### src/rtl/control_cmd_decoder.sv
// control_cmd_decoder
// -------------------------------------------------------------------------
// Front-end command stage for control_register. It frames a byte stream
// from the serial receiver into checked commands, issues single write or
// read transactions to control_register, and returns response bytes to
// the serial transmitter.
//
// Frame format: SYNC_BYTE, HDR = {op[7:6], addr[5:0]}, [DATA if op=00], CSUM
//   CSUM = HDR ^ DATA for writes, HDR alone for reads and pings.
//   op: 00 write, 01 read, 10 ping (answers 8'h5A), 11 reserved (error).
//
// Optional build macro: CMD_ACK_EN
//   defined   : a completed write answers 8'h5A, a checksum mismatch answers 8'hEE
//   undefined : a completed write and a checksum mismatch both return silently to IDLE
//
// Ports:
//   CLK        clock, rising edge
//   RST        synchronous active-high reset
//   rx_data    received byte               rx_valid  byte valid
//   rx_ready   decoder accepts a byte this cycle
//   cr_wen     write request               cr_ren    read request
//   cr_addr    register address            cr_wdata  write data
//   cr_ack     write accepted (may be same cycle as cr_wen)
//   cr_rdata   read data                   cr_rvalid read data valid
//   tx_data    response byte               tx_valid  response valid
//   tx_ready   transmitter accepts the response
//   err_count  saturating frame-error counter
// -------------------------------------------------------------------------
module control_cmd_decoder #(
    parameter logic [7:0] SYNC_BYTE      = 8'hA5,
    parameter int         TIMEOUT_CYCLES = 1024,
    parameter int         ADDR_W         = 6,
    parameter int         DATA_W         = 8
) (
    input  logic              CLK,
    input  logic              RST,
    input  logic [7:0]        rx_data,
    input  logic              rx_valid,
    output logic              rx_ready,
    output logic              cr_wen,
    output logic              cr_ren,
    output logic [ADDR_W-1:0] cr_addr,
    output logic [DATA_W-1:0] cr_wdata,
    input  logic              cr_ack,
    input  logic [DATA_W-1:0] cr_rdata,
    input  logic              cr_rvalid,
    output logic [7:0]        tx_data,
    output logic              tx_valid,
    input  logic              tx_ready,
    output logic [7:0]        err_count
);

    localparam int              TO_W    = $clog2(TIMEOUT_CYCLES);
    localparam logic [TO_W-1:0] TO_LAST = TO_W'(TIMEOUT_CYCLES - 1);
    localparam logic [7:0]      RESP_OK = 8'h5A;
`ifdef CMD_ACK_EN
    localparam logic [7:0]      RESP_NAK = 8'hEE;
`endif

    typedef enum logic [2:0] {
        S_IDLE    = 3'd0,
        S_HDR     = 3'd1,
        S_DATA    = 3'd2,
        S_CSUM    = 3'd3,
        S_ISSUE_W = 3'd4,
        S_ISSUE_R = 3'd5,
        S_RESP    = 3'd6
    } state_t;

    state_t              r_state;
    logic [1:0]          r_op;
    logic [7:0]          r_hdr;
    logic [7:0]          r_dat;
    logic [TO_W-1:0]     r_to_cnt;
    logic                r_cr_wen;
    logic                r_cr_ren;
    logic [ADDR_W-1:0]   r_cr_addr;
    logic [DATA_W-1:0]   r_cr_wdata;
    logic [7:0]          r_tx_data;
    logic                r_tx_valid;
    logic [7:0]          r_err_count;

    logic                w_rx_ready;
    logic                w_accept;
    logic [7:0]          w_csum_exp;
    logic                w_csum_ok;

    // Saturating increment for the error counter.
    function automatic logic [7:0] sat_inc(input logic [7:0] v);
        return (v == 8'hFF) ? v : v + 8'd1;
    endfunction

    // Expected checksum: writes cover HDR and DATA, everything else HDR only.
    function automatic logic [7:0] frame_csum(input logic [1:0] op,
                                              input logic [7:0] hdr,
                                              input logic [7:0] dat);
        return (op == 2'b00) ? (hdr ^ dat) : hdr;
    endfunction

    // The decoder only takes bytes while it is collecting a frame.
    assign w_rx_ready = (r_state == S_IDLE) || (r_state == S_HDR) ||
                        (r_state == S_DATA) || (r_state == S_CSUM);
    assign w_accept   = rx_valid && w_rx_ready;
    assign w_csum_exp = frame_csum(r_op, r_hdr, r_dat);
    assign w_csum_ok  = (rx_data == w_csum_exp);

    // Frame FSM, inter-byte timeout, transaction issue and response outputs.
    always_ff @(posedge CLK) begin
        if (RST) begin
            r_state     <= S_IDLE;
            r_op        <= 2'b00;
            r_hdr       <= 8'h00;
            r_dat       <= 8'h00;
            r_to_cnt    <= '0;
            r_cr_wen    <= 1'b0;
            r_cr_ren    <= 1'b0;
            r_cr_addr   <= '0;
            r_cr_wdata  <= '0;
            r_tx_data   <= 8'h00;
            r_tx_valid  <= 1'b0;
            r_err_count <= 8'h00;
        end else begin
            // Timeout counter only runs inside a frame; frame states override.
            r_to_cnt <= '0;
            case (r_state)
                S_IDLE: begin
                    // Non-sync bytes are dropped silently while hunting.
                    if (w_accept && (rx_data == SYNC_BYTE)) begin
                        r_state <= S_HDR;
                    end else begin
                        r_state <= S_IDLE;
                    end
                end

                S_HDR, S_DATA, S_CSUM: begin
                    if (w_accept) begin
                        case (r_state)
                            S_HDR: begin
                                r_hdr     <= rx_data;
                                r_op      <= rx_data[7:6];
                                r_cr_addr <= ADDR_W'(rx_data[5:0]);
                                case (rx_data[7:6])
                                    2'b00:   r_state <= S_DATA;
                                    2'b01:   r_state <= S_CSUM;
                                    2'b10:   r_state <= S_CSUM;
                                    default: begin
                                        r_state     <= S_IDLE;
                                        r_err_count <= sat_inc(r_err_count);
                                    end
                                endcase
                            end
                            S_DATA: begin
                                r_dat      <= rx_data;
                                r_cr_wdata <= DATA_W'(rx_data);
                                r_state    <= S_CSUM;
                            end
                            S_CSUM: begin
                                if (w_csum_ok) begin
                                    case (r_op)
                                        2'b00: begin
                                            r_cr_wen <= 1'b1;
                                            r_state  <= S_ISSUE_W;
                                        end
                                        2'b01: begin
                                            r_cr_ren <= 1'b1;
                                            r_state  <= S_ISSUE_R;
                                        end
                                        default: begin
                                            // Ping: answer immediately.
                                            r_tx_data  <= RESP_OK;
                                            r_tx_valid <= 1'b1;
                                            r_state    <= S_RESP;
                                        end
                                    endcase
                                end else begin
                                    r_err_count <= sat_inc(r_err_count);
`ifdef CMD_ACK_EN
                                    r_tx_data  <= RESP_NAK;
                                    r_tx_valid <= 1'b1;
                                    r_state    <= S_RESP;
`else
                                    r_state    <= S_IDLE;
`endif
                                end
                            end
                            default: r_state <= S_IDLE;
                        endcase
                    end else if (r_to_cnt == TO_LAST) begin
                        // Sender stalled mid-frame: abandon the partial frame.
                        r_state     <= S_IDLE;
                        r_err_count <= sat_inc(r_err_count);
                    end else begin
                        r_to_cnt <= r_to_cnt + {{(TO_W-1){1'b0}}, 1'b1};
                    end
                end

                S_ISSUE_W: begin
                    // Address and data stay put until the register accepts.
                    if (cr_ack) begin
                        r_cr_wen <= 1'b0;
`ifdef CMD_ACK_EN
                        r_tx_data  <= RESP_OK;
                        r_tx_valid <= 1'b1;
                        r_state    <= S_RESP;
`else
                        r_state    <= S_IDLE;
`endif
                    end else begin
                        r_state <= S_ISSUE_W;
                    end
                end

                S_ISSUE_R: begin
                    if (cr_rvalid) begin
                        r_cr_ren   <= 1'b0;
                        r_tx_data  <= 8'(cr_rdata);
                        r_tx_valid <= 1'b1;
                        r_state    <= S_RESP;
                    end else begin
                        r_state <= S_ISSUE_R;
                    end
                end

                S_RESP: begin
                    if (tx_ready) begin
                        r_tx_valid <= 1'b0;
                        r_state    <= S_IDLE;
                    end else begin
                        r_state <= S_RESP;
                    end
                end

                default: begin
                    r_state    <= S_IDLE;
                    r_cr_wen   <= 1'b0;
                    r_cr_ren   <= 1'b0;
                    r_tx_valid <= 1'b0;
                end
            endcase
        end
    end

    assign rx_ready  = w_rx_ready;
    assign cr_wen    = r_cr_wen;
    assign cr_ren    = r_cr_ren;
    assign cr_addr   = r_cr_addr;
    assign cr_wdata  = r_cr_wdata;
    assign tx_data   = r_tx_data;
    assign tx_valid  = r_tx_valid;
    assign err_count = r_err_count;

endmodule

### config.mk
export PLATFORM = ihp-sg13g2
export DESIGN_NAME = control_cmd_decoder
export DESIGN_NICKNAME = d
export VERILOG_FILES = /design/src/rtl/control_cmd_decoder.sv
export SDC_FILE = /design/constraint.sdc
export NUM_CORES = 1
export LEC_CHECK = 0
export BUFFER_PORTS_ARGS = -buffer_cell sg13g2_buf_2
export CAP_MARGIN = 20
export CORE_AREA = 24 24 92 162
export CTS_CLUSTER_DIAMETER = 200
export CTS_CLUSTER_SIZE = 8
export DETAILED_ROUTE_END_ITERATION = 6
export DIE_AREA = 0 0 116 186
export PLACE_DENSITY = 0.79
export SLEW_MARGIN = 20
export SYNTH_ARGS = -nofsm -noshare
export SYNTH_HDL_FRONTEND = slang
export SYNTH_SLANG_ARGS = --single-unit
### constraint.sdc
create_clock -name CLK -period 1.86 [get_ports CLK]
set_input_delay 0.093 -clock CLK [delete_from_list [all_inputs] [get_ports CLK]]
set_output_delay 0.093 -clock CLK [all_outputs]
set_load 0.05 [all_outputs]
After elaboration in Yosys (flattened, before gate mapping) --
Index checks and enable logic that the tools add are counted. Widths: inputs -> output; s select.
Storage, ports and cells: bits in registers 56, output and inout bits 34, logic and storage cells 112
Cells by class: add/sub/neg operators 2, multiplexer cells 43, reduce and logical (&&, ||, !) cells 25, bitwise operators 5, equality and inequality tests 26
Operators with widths (count):
- $mux 8 | 11
- $pmux 8 s2 | 2
- $ne 2x2->1 const B | 9
- $reduce_and 6->1 | 3
- $mux 1 | 17
- $eq 8x8->1 const B | 2
- $mux 3 | 5
- $pmux 3 s5 | 1
- $reduce_or 3->1 | 4
- $add 10x1->10 const B | 1
- $eq 10x10->1 const B | 1
- $eq 3x3->1 const B | 3
- $ne 3x3->1 const B | 3
- $pmux 3 s3 | 1
- $add 8x1->8 const B | 1
- $eq 8x8->1 | 1
- $pmux 2 s2 | 2
- $xor 8x8->8 | 1
- $reduce_and 7->1 | 1
- $eq 3x2->1 const B | 2
- $pmux 1 s3 | 2
- $reduce_and 3->1 | 2
- $reduce_or 2->1 | 3
- $reduce_and 5->1 | 1
- 13 further kinds | 22

Logic depth before layout (Yosys ltp) --
Gate-level depths: netlist of the first run.
word-level depth 8, gate-level depth with buffers 9

Worst setup path before layout of the first run --
OpenSTA, ideal clock, no wires.
kind flip-flop to flip-flop, from register cr_wdata[1] (netlist name), to register r_err_count[2], in the netlist err_count[2], required time 1.738 ns, stages on the path, launching flop included 9, path buffers 1, library setup time 0.122 ns, data arrival time 1.368 ns, period minus slack after synthesis 1.490 ns, slack 0.370 ns, cell sequence dfrbpq_1 -> nor2b_1 -> and2_1 -> a22oi_1 -> a221oi_1 -> a21oi_1 -> buf_4 -> nand3_1 -> mux2_1
RTL lines:
- end signal: assignment | line 148 | r_err_count <= sat_inc(r_err_count);
- end signal: assignment | line 176 | r_err_count <= sat_inc(r_err_count);
- end signal: assignment | line 191 | r_err_count <= sat_inc(r_err_count);
- end: declaration | line 81 | logic [7:0] r_err_count;

Final worst setup path of the first run --
from register r_op[1], to register r_err_count[3], in the netlist err_count[3]
On the way: longest elaborated chain between the ends 5
Ends and longest elaborated chain:
- start: declaration | line 71 | logic [1:0] r_op;
- start signal: assignment | line 140 | r_op <= rx_data[7:6];
- $logic_not 2->1 | line 97 | return (op == 2'b00) ? (hdr ^ dat) : hdr;
- $mux 8 | line 97
- $eq 8x8->1 | line 105 | assign w_csum_ok = (rx_data == w_csum_exp);
- $ne 3x3->1 (no line)
- $reduce_and 5->1 (no line)
Every way passes these cells. A chain may end at the register's enable or synchronous reset.

==> results.toml, run 1 <==
[run_status]
outcome = "finished clean"

[global_route]
groute.usage.overall = 0.0670
grt.overflow.total = 0
grt_use_metal3 = 0.0899
first_global_vias = 2427
maximum_number_of_pins_on_one_net_before_global_route_repair = 9
global_route.peak_usage_layer = "Metal2"
use_metal2 = 0.190
antenna_found_initial = 0
grt.metal4_usage = 0.00267
first_pass_grt_wire_length_mm = 15.8

[die]
coreArea_um2 = 8950
rows = 35
io_pins = 56
die_w_um = 116
fp.dieArea_um2 = 21600
floorplan.initialDensity = 0.548
die_h_um = 186
nWellTaps = 0

[timing]
worst-slew-pin-transition_ns = 0.311
final_slew_viol_count = 0
number_of_max_fanout_violations_in_the_final_report = 0
rsz_0062_raised_after_global_routing = "no"
finalWorstPathRequiredPeriod_ns = 1.65
finalSetupViolations = 0
setup-tns-final_ns = 0
period_share = 0.885
relSlewSlack = 0.876
min_setup_slack_post_route_ns = 0.215
worst_clock_skew_ns = 0.00602
report.final.hold_viol_count = 0
fmax_mhz = 608

[cts]
cts_htree_levels = 3
cts-root-to-sink-buffers = 2
numCtsBuffers = 9
root_buf_cell = "buf_4"
cts_sinks = 48
cts.reportedPaths.clkPinSlew_ns = 0.05
ctsHoldBuffers = 0
clkLatencyLatePin_ns = 0.24
cts_setup_buffers = 0
post_cts_resized = 0
tritoncts = "built"

[worst_setup_path]
crit_slowest_cell = "dfrbpq_1"
crit_path_cell_trace = "or2_1, nor4_1, a221oi_1, nor4_1, a21oi_1, buf_1, a21o_1, a21oi_1"
worst_path_maximum_fanout = 8
sum_of_buffers_and_inverters_on_the_critical_path = 1
critPathMaxStageDelay_ns = 0.25
critical_path.top_delay_family = "compound AO/OA/AOI/OAI gates"
worst-endpoint-required_ns = 1.97
cp_data_arrival_time_ns = 1.75
timing.critical_path.to_type = "flop"
worst_setup_path_start_kind = "flop"
setup.worst_path.class = "reg2reg"

[yosys]
synthesis.area_um2 = 4910
synth_seq_cells = 48
yosysSeqAreaShare = 0.479
synth_cell_types = 31
synthesis.area_per_instance_um2 = 15.3
synth.yosys.warnings = 1
post_synth_inst_count = 321

[routing]
route.final.wire_length_mm = 10.2
router_iterations_before_antenna_repair = 4
detail_route.drc_violations = 0
wl_per_cell_um = 23.7
via_per_inst = 5.93
drtIter0Drc = 170
dr_total_vias = 2540
drtAntennaViolNets = 0

[pwr]
irDropWorstVdd_mv = 3.12
power_per_cell_area_nw_per_um2 = 319
leakage_uw = 0.214

[place]
hpwlAfterDp_mm = 8.23
place.port_buffers = 55
pre_cts_setup_slack_ns = 0.256
place_congestion = 0.527

[cells_and_area]
register_area_um2 = 2350
fillers = 477
layout-drive-gt1-share = 0.157
fin_nets = 452
area_growth_syn_to_layout_pct = 18.9
antenna-diode-count = 0
final_core_utilization = 0.652
multi_input_area_um2 = 2300

[run]
cap_violations = 0

[hold_path]
worst_hold_path_type = "in2reg"
[where the power goes]
group          switching, uW  internal (uW)
Combinational           47.9           26.0
Clock                    219            178
Sequential             0.290           1390
[cell type report]
class | instances | share of cell area
clock buffers | 9 | 0.0224
multi-input cells | 235 | 0.394
flip-flops and latches | 48 | 0.403
tie cells | 48 | 0.0597
repair buffers | 70 | 0.104
inverters | 18 | 0.0168
[registers in the layout (all words and copies together) (netlist names)]
name	flops
err_count	8
r_hdr	6
cr_wdata	8
r_state	3
cr_wen	1
r_op	2
cr_ren	1
tx_data	8
tx_valid	1
r_to_cnt	10
[through the flow]
step | cells | cell area, um2 | power (uW) | hold slack, ns
6_report | 428 | 5840 | 1860 | 0.0291
5_1_grt | 428 | 5840 | 1920 | 0.0101
4_1_cts | 428 | 5840 | 1870 | 0.0162
3_5_place_dp | 419 | 5710 | 1480 | 0.270
3_3_place_gp | 419 | 5710 | 1480 | 0.271
2_1_floorplan | 368 | 5250 | 1450 | 0.199
[final timing paths]
kind / depth (start not counted) / slack [ns] / to / start
min: 2 / 0.03 / err_count[4] / RST
max reg2reg: 8 / 0.21 / err_count[3] / r_op[1]
min reg2reg: 2 / 0.30 / tx_valid / tx_valid
max: 8 / 0.21 / err_count[3] / r_op[1]
[cells by family after synthesis]
logic type	share of synthesized area
AOI/OAI and AO/OA	0.143
xor gates and xnor gates	0.0592
buffers and inverters	0.0506
DFF	0.479
muxes	0.0148
other	0.00148
and+or+nand+nor	0.251
[Yosys cell counts, drive strengths merged]
cell type | number | area share
a21o | 4 | 0.010
tiehi | 1 | 0.0015
nand2 | 48 | 0.071
xnor2 | 8 | 0.024
nand2b | 6 | 0.011
nor2b | 11 | 0.020
mux2 | 4 | 0.015
buf | 19 | 0.031
a221oi | 10 | 0.030
xor2 | 12 | 0.035
nand4 | 5 | 0.011
a22oi | 7 | 0.015
nor2 | 28 | 0.042
nand3b | 2 | 0.0052
and2 | 9 | 0.017
or2 | 3 | 0.0055
inv | 18 | 0.020
or3 | 1 | 0.0026
a21oi | 36 | 0.068
and3 | 4 | 0.010
nand3 | 13 | 0.024
o21ai | 11 | 0.020
and4 | 4 | 0.012
nor4 | 4 | 0.0089
nor3 | 5 | 0.011
dfrbpq | 48 | 0.48
[cells in the final DEF, fill, tap and decap left out, types with 3 or more instances in the layout]
master / synthesis / final
a21o_1: 4 / 4
a21oi_1: 35 / 35
a221oi_1: 10 / 10
a22oi_1: 7 / 7
and2_1: 9 / 9
and3_1: 4 / 4
and4_1: 4 / 4
buf_1: 15 / 15
buf_2: 3 / 55
buf_4: 1 / 9
dfrbpq_1: 48 / 48
inv_1: 18 / 18
mux2_1: 4 / 4
nand2_1: 48 / 48
nand2b_1: 6 / 6
nand3_1: 13 / 13
nand4_1: 5 / 5
nor2_1: 27 / 27
nor2b_1: 11 / 11
nor3_1: 4 / 4
nor4_1: 4 / 4
o21ai_1: 11 / 11
or2_1: 3 / 3
tiehi: 1 / 48
xnor2_1: 8 / 8
xor2_1: 12 / 12
[routing by layer]
layer   wire length (um)  share of wire  vias to the layer above
Metal5                11         0.0011                        -
Metal4               511          0.050                        4
Metal3              3900           0.38                       90
Metal2              5740           0.56                     1148
Metal1                 -              -                     1298
No activity file was read; power rests on OpenSTA's default activity.
==> run 2, diff against run 1 <==
Settings changed: PLACE_DENSITY 0.79 to default, PLACE_DENSITY_LB_ADDON from default to 0.3.
==> results.toml, run 2 (synthesis results as in run 1) <==
[run_status]
outcome = "finished clean"

[place]
placed_cells_incl_taps = 419
place.port_buffers = 55
place_congestion = 0.519
hpwlAfterDp_mm = 8.36

[cells_and_area]
fin_cells = 429
layout-drive-gt1-share = 0.156
largest_register_ffs = 10
area_growth_syn_to_layout_pct = 19.3
antenna-diode-count = 0
fin_nets = 453
mostFrequentLayoutCell = "buf_2"
reg_with_most_ffs = "r_to_cnt"
most-common-layout-cells = "55 x buf_2, 48 x nand2_1, 48 x dfrbpq_1, 48 x tiehi, 35 x a21oi_1"

[die]
die_w_um = 116
nWellTaps = 0
die_h_um = 186
coreArea_um2 = 8950
fp.dieArea_um2 = 21600
rows = 35
floorplan.initialDensity = 0.548
io_pins = 56

[routing]
router_iterations_before_antenna_repair = 4
drtIter0Drc = 159
wl_per_cell_um = 23.5
drtAntennaViolNets = 0
via_per_inst = 5.80
dr_total_vias = 2489
detail_route.wirelength.metal2_mm = 5.62
route.final.wire_length_mm = 10.1
route.metal3.wl_mm = 3.90
detail_route.drc_violations = 0
top_routing_layer_used = "Metal4"
metal4_length_um = 551

[timing]
fmax_mhz = 602
rsz_0062_raised_after_global_routing = "no"
number_of_max_fanout_violations_in_the_final_report = 0
finalWorstPathRequiredPeriod_ns = 1.66
worst-slew-pin-transition_ns = 0.283
setup-tns-final_ns = 0
finalSetupViolations = 0
worst_clock_skew_ns = 0.00556
relSlewSlack = 0.887
report.final.hold_viol_count = 0
period_share = 0.894
final_slew_viol_count = 0

[worst_setup_path]
crit-reg2reg-launch = "r_hdr[1]"
critical_path.startpoint = "r_hdr[1]"
setup.worst_path.class = "reg2reg"
worst_setup_path_start_kind = "flop"
cp_data_arrival_time_ns = 1.75
timing.critical_path.to_type = "flop"
worst_path_maximum_fanout = 4
worst-endpoint-required_ns = 1.95

[cts]
ctsHoldBuffers = 0
numCtsBuffers = 9
tritoncts = "built"
root_buf_cell = "buf_4"
clkLatencyLatePin_ns = 0.23
cts_htree_levels = 3
cts-root-to-sink-buffers = 2
post_cts_resized = 0
cts.reportedPaths.clkPinSlew_ns = 0.04
cts_setup_buffers = 0
cts_sinks = 48

[global_route]
first_global_vias = 2404
antenna_found_initial = 0
first_pass_grt_wire_length_mm = 15.7
maximum_number_of_pins_on_one_net_before_global_route_repair = 9
groute.usage.overall = 0.0666
grt.overflow.total = 0

[pwr]
leakage_uw = 0.214
power_per_cell_area_nw_per_um2 = 317
irDropWorstVdd_mv = 8.53

[hold_path]
worst_hold_path_type = "in2reg"
hold_path.startpoint = "cr_rdata[4]"

[run]
cap_violations = 0
==> run 2: cell types whose count changed in the layout (fill, tap and decap cells not counted), sizes merged <==
cell	delta
dlygate4sd3	+1
==> run 2: worst paths after layout <==
path / end / slack (ns) / cells after the start
max: cr_wen / 0.20 / 8
max reg2reg: cr_wen / 0.20 / 8
min reg2reg: tx_valid / 0.30 / 2
min: tx_data[4] / 0.04 / 3
==> run 2: cell type report <==
cell class / count / area, um2
tie: 48 / 348
sequential: 48 / 2350
multi-input combinational: 235 / 2300
fill: 478 / 3100
timing repair buffer: 71 / 624
clock buffer: 9 / 131
inverter: 18 / 98.0
==> run 2: metal layers <==
layer	vias up	track usage
Metal4	0	0.00422
Metal3	78	0.0866
Metal5	-	0
Metal1	1300	-
Metal2	1111	0.191
==> run 2: metrics by stage <==
stage               hold WS (ns)   util  area, um2  worst slack, ns  total power (uW)
finish                    0.0432  0.654       5850            0.198              1850
global route             0.00503  0.654       5850           0.0121              1910
CTS                     0.000755  0.652       5840            0.217              1870
detailed placement         0.254  0.637       5710            0.233              1480
global placement           0.250  0.637       5710            0.227              1480
floorplan                  0.199      -       5250            0.370              1450
==> run 2: where the power goes <==
group          internal, uW  switching, uW
sequential             1390          0.237
combinational          27.2           48.7
clock                   178            207
==> run 2: worst max-delay path: stages, from the launching register on <==
cell and delay, ns:
dfrbpq_1 0.21, xor2_1 0.18, xnor2_1 0.13, nand4_1 0.13, a221oi_1 0.24, buf_1 0.16, and3_1 0.18, nand3_1 0.14
a221oi_1 0.15
==> run 3, diff against run 2 <==
Settings changed: PLACE_DENSITY_LB_ADDON 0.3 to 0.25.
==> results.toml, run 3 (synthesis results as in run 1) <==
[run_status]
outcome = "finished clean"

[cts]
numCtsBuffers = 9
cts.reportedPaths.clkPinSlew_ns = 0.05
tritoncts = "built"
clkLatencyLatePin_ns = 0.23
ctsHoldBuffers = 0
post_cts_resized = 0
cts-root-to-sink-buffers = 2
cts_htree_levels = 3
root_buf_cell = "buf_4"
cts_setup_buffers = 0
cts_sinks = 48

[pwr]
p_clk_frac = 0.209
power_per_cell_area_nw_per_um2 = 317
power.net_switching_uw = 259
combPwrFrac = 0.041
intPower_uw = 1600
leakage_uw = 0.214
irDropWorstVdd_mv = 2.97
seq_power_share = 0.751
swShare = 0.139

[timing]
setup-tns-final_ns = 0
finalWorstPathRequiredPeriod_ns = 1.68
worst_clock_skew_ns = 0.00657
rsz_0062_raised_after_global_routing = "no"
period_share = 0.904
report.final.hold_viol_count = 0
number_of_max_fanout_violations_in_the_final_report = 0
worst-slew-pin-transition_ns = 0.276
finalSetupViolations = 0
fmax_mhz = 595
relSlewSlack = 0.890
final_slew_viol_count = 0

[global_route]
first_global_vias = 2447
grt.overflow.total = 0
first_pass_grt_wire_length_mm = 16.2
groute.usage.overall = 0.0686
antenna_found_initial = 0
maximum_number_of_pins_on_one_net_before_global_route_repair = 9

[routing]
drtIter0Drc = 183
drtAntennaViolNets = 0
dr_total_vias = 2478
route.final.wire_length_mm = 10.1
detail_route.drc_violations = 0
router_iterations_before_antenna_repair = 4
wl_per_cell_um = 23.5
via_per_inst = 5.78

[die]
nWellTaps = 0
fp.dieArea_um2 = 21600
die_w_um = 116
io_pins = 56
die_h_um = 186
rows = 35
coreArea_um2 = 8950
floorplan.initialDensity = 0.548

[cells_and_area]
fin_area_um2 = 5840
antenna-diode-count = 0
final_core_utilization = 0.653
fin_cells = 429
reg_with_most_ffs = "r_to_cnt"
fillers = 480
fin_nets = 453
layout-drive-gt1-share = 0.156
mostFrequentLayoutCell = "buf_2"
most-common-layout-cells = "55 x buf_2, 48 x nand2_1, 48 x dfrbpq_1, 48 x tiehi, 35 x a21oi_1"
largest_register_ffs = 10
area_growth_syn_to_layout_pct = 19.1

[worst_setup_path]
timing.critical_path.to_type = "flop"
cp_data_arrival_time_ns = 1.76
setup.worst_path.class = "reg2reg"
worst-endpoint-required_ns = 1.94
worst_setup_path_start_kind = "flop"
worst_path_maximum_fanout = 4

[place]
place_congestion = 0.521
placed_cells_incl_taps = 420
hpwlAfterDp_mm = 8.35
place.port_buffers = 55
detailed_place.area_um2 = 5710

[hold_path]
worst_hold_path_type = "in2reg"

[run]
cap_violations = 0
-- run 3: cell types whose count changed in the layout (fill, tap and decap cells not counted), sizes merged --
cell,before,now
buf,79,80
dlygate4sd3,1,0
-- run 3: power groups by stage --
stage / combinational (uW) / sequential, uW / clock (uW)
global placement: 73.1 / 1410 / 0
global route: 85.3 / 1390 / 438
detailed placement: 73.3 / 1410 / 0
CTS: 73.5 / 1390 / 402
finish: 75.6 / 1390 / 387
floorplan: 40.1 / 1410 / 0
-- run 3: layout make-up --
cell class / count / area, um2 / share of cell area
multi-input cells: 235 / 2300 / 0.394
inverters: 18 / 98.0 / 0.0168
flip-flops and latches: 48 / 2350 / 0.402
clock buffers: 9 / 131 / 0.0224
repair buffers: 71 / 615 / 0.105
tie cells: 48 / 348 / 0.0596
-- run 3: worst max-delay path, cell delays in order (launching register included) --
cell and delay [ns]:
dfrbpq_1 0.21, xor2_1 0.17, xnor2_1 0.12, nand4_1 0.13
a221oi_1 0.26, buf_1 0.17, and3_1 0.18, nand3_1 0.13
a221oi_1 0.16
-- run 3: path summary, 6_finish.rpt --
kind / startpoint / endpoint / slack [ns] / cells past startpoint
setup / recovery: r_hdr[1] / cr_wen / 0.18 / 8
hold / removal: cr_rdata[1] / tx_data[1] / 0.04 / 3
setup reg to reg: r_hdr[1] / cr_wen / 0.18 / 8
hold reg to reg: tx_data[1] / tx_data[1] / 0.31 / 2
-- run 3: layer usage --
metal	up-vias	global-route usage	routed length, um
Metal1	1303	-	-
Metal4	2	0.00578	906
Metal5	-	0	15
Metal3	120	0.0827	3740
Metal2	1053	0.204	5410
-- run 3: stage by stage --
| step | setup slack [ns] | power, uW | hold slack [ns] |
|---|---|---|---|
| finish | 0.179 | 1850 | 0.0430 |
| global route | 0.0468 | 1910 | 0.0219 |
| CTS | 0.219 | 1870 | 0.0315 |
| detailed placement | 0.242 | 1480 | 0.281 |
| global placement | 0.263 | 1480 | 0.274 |
| floorplan | 0.370 | 1450 | 0.199 |
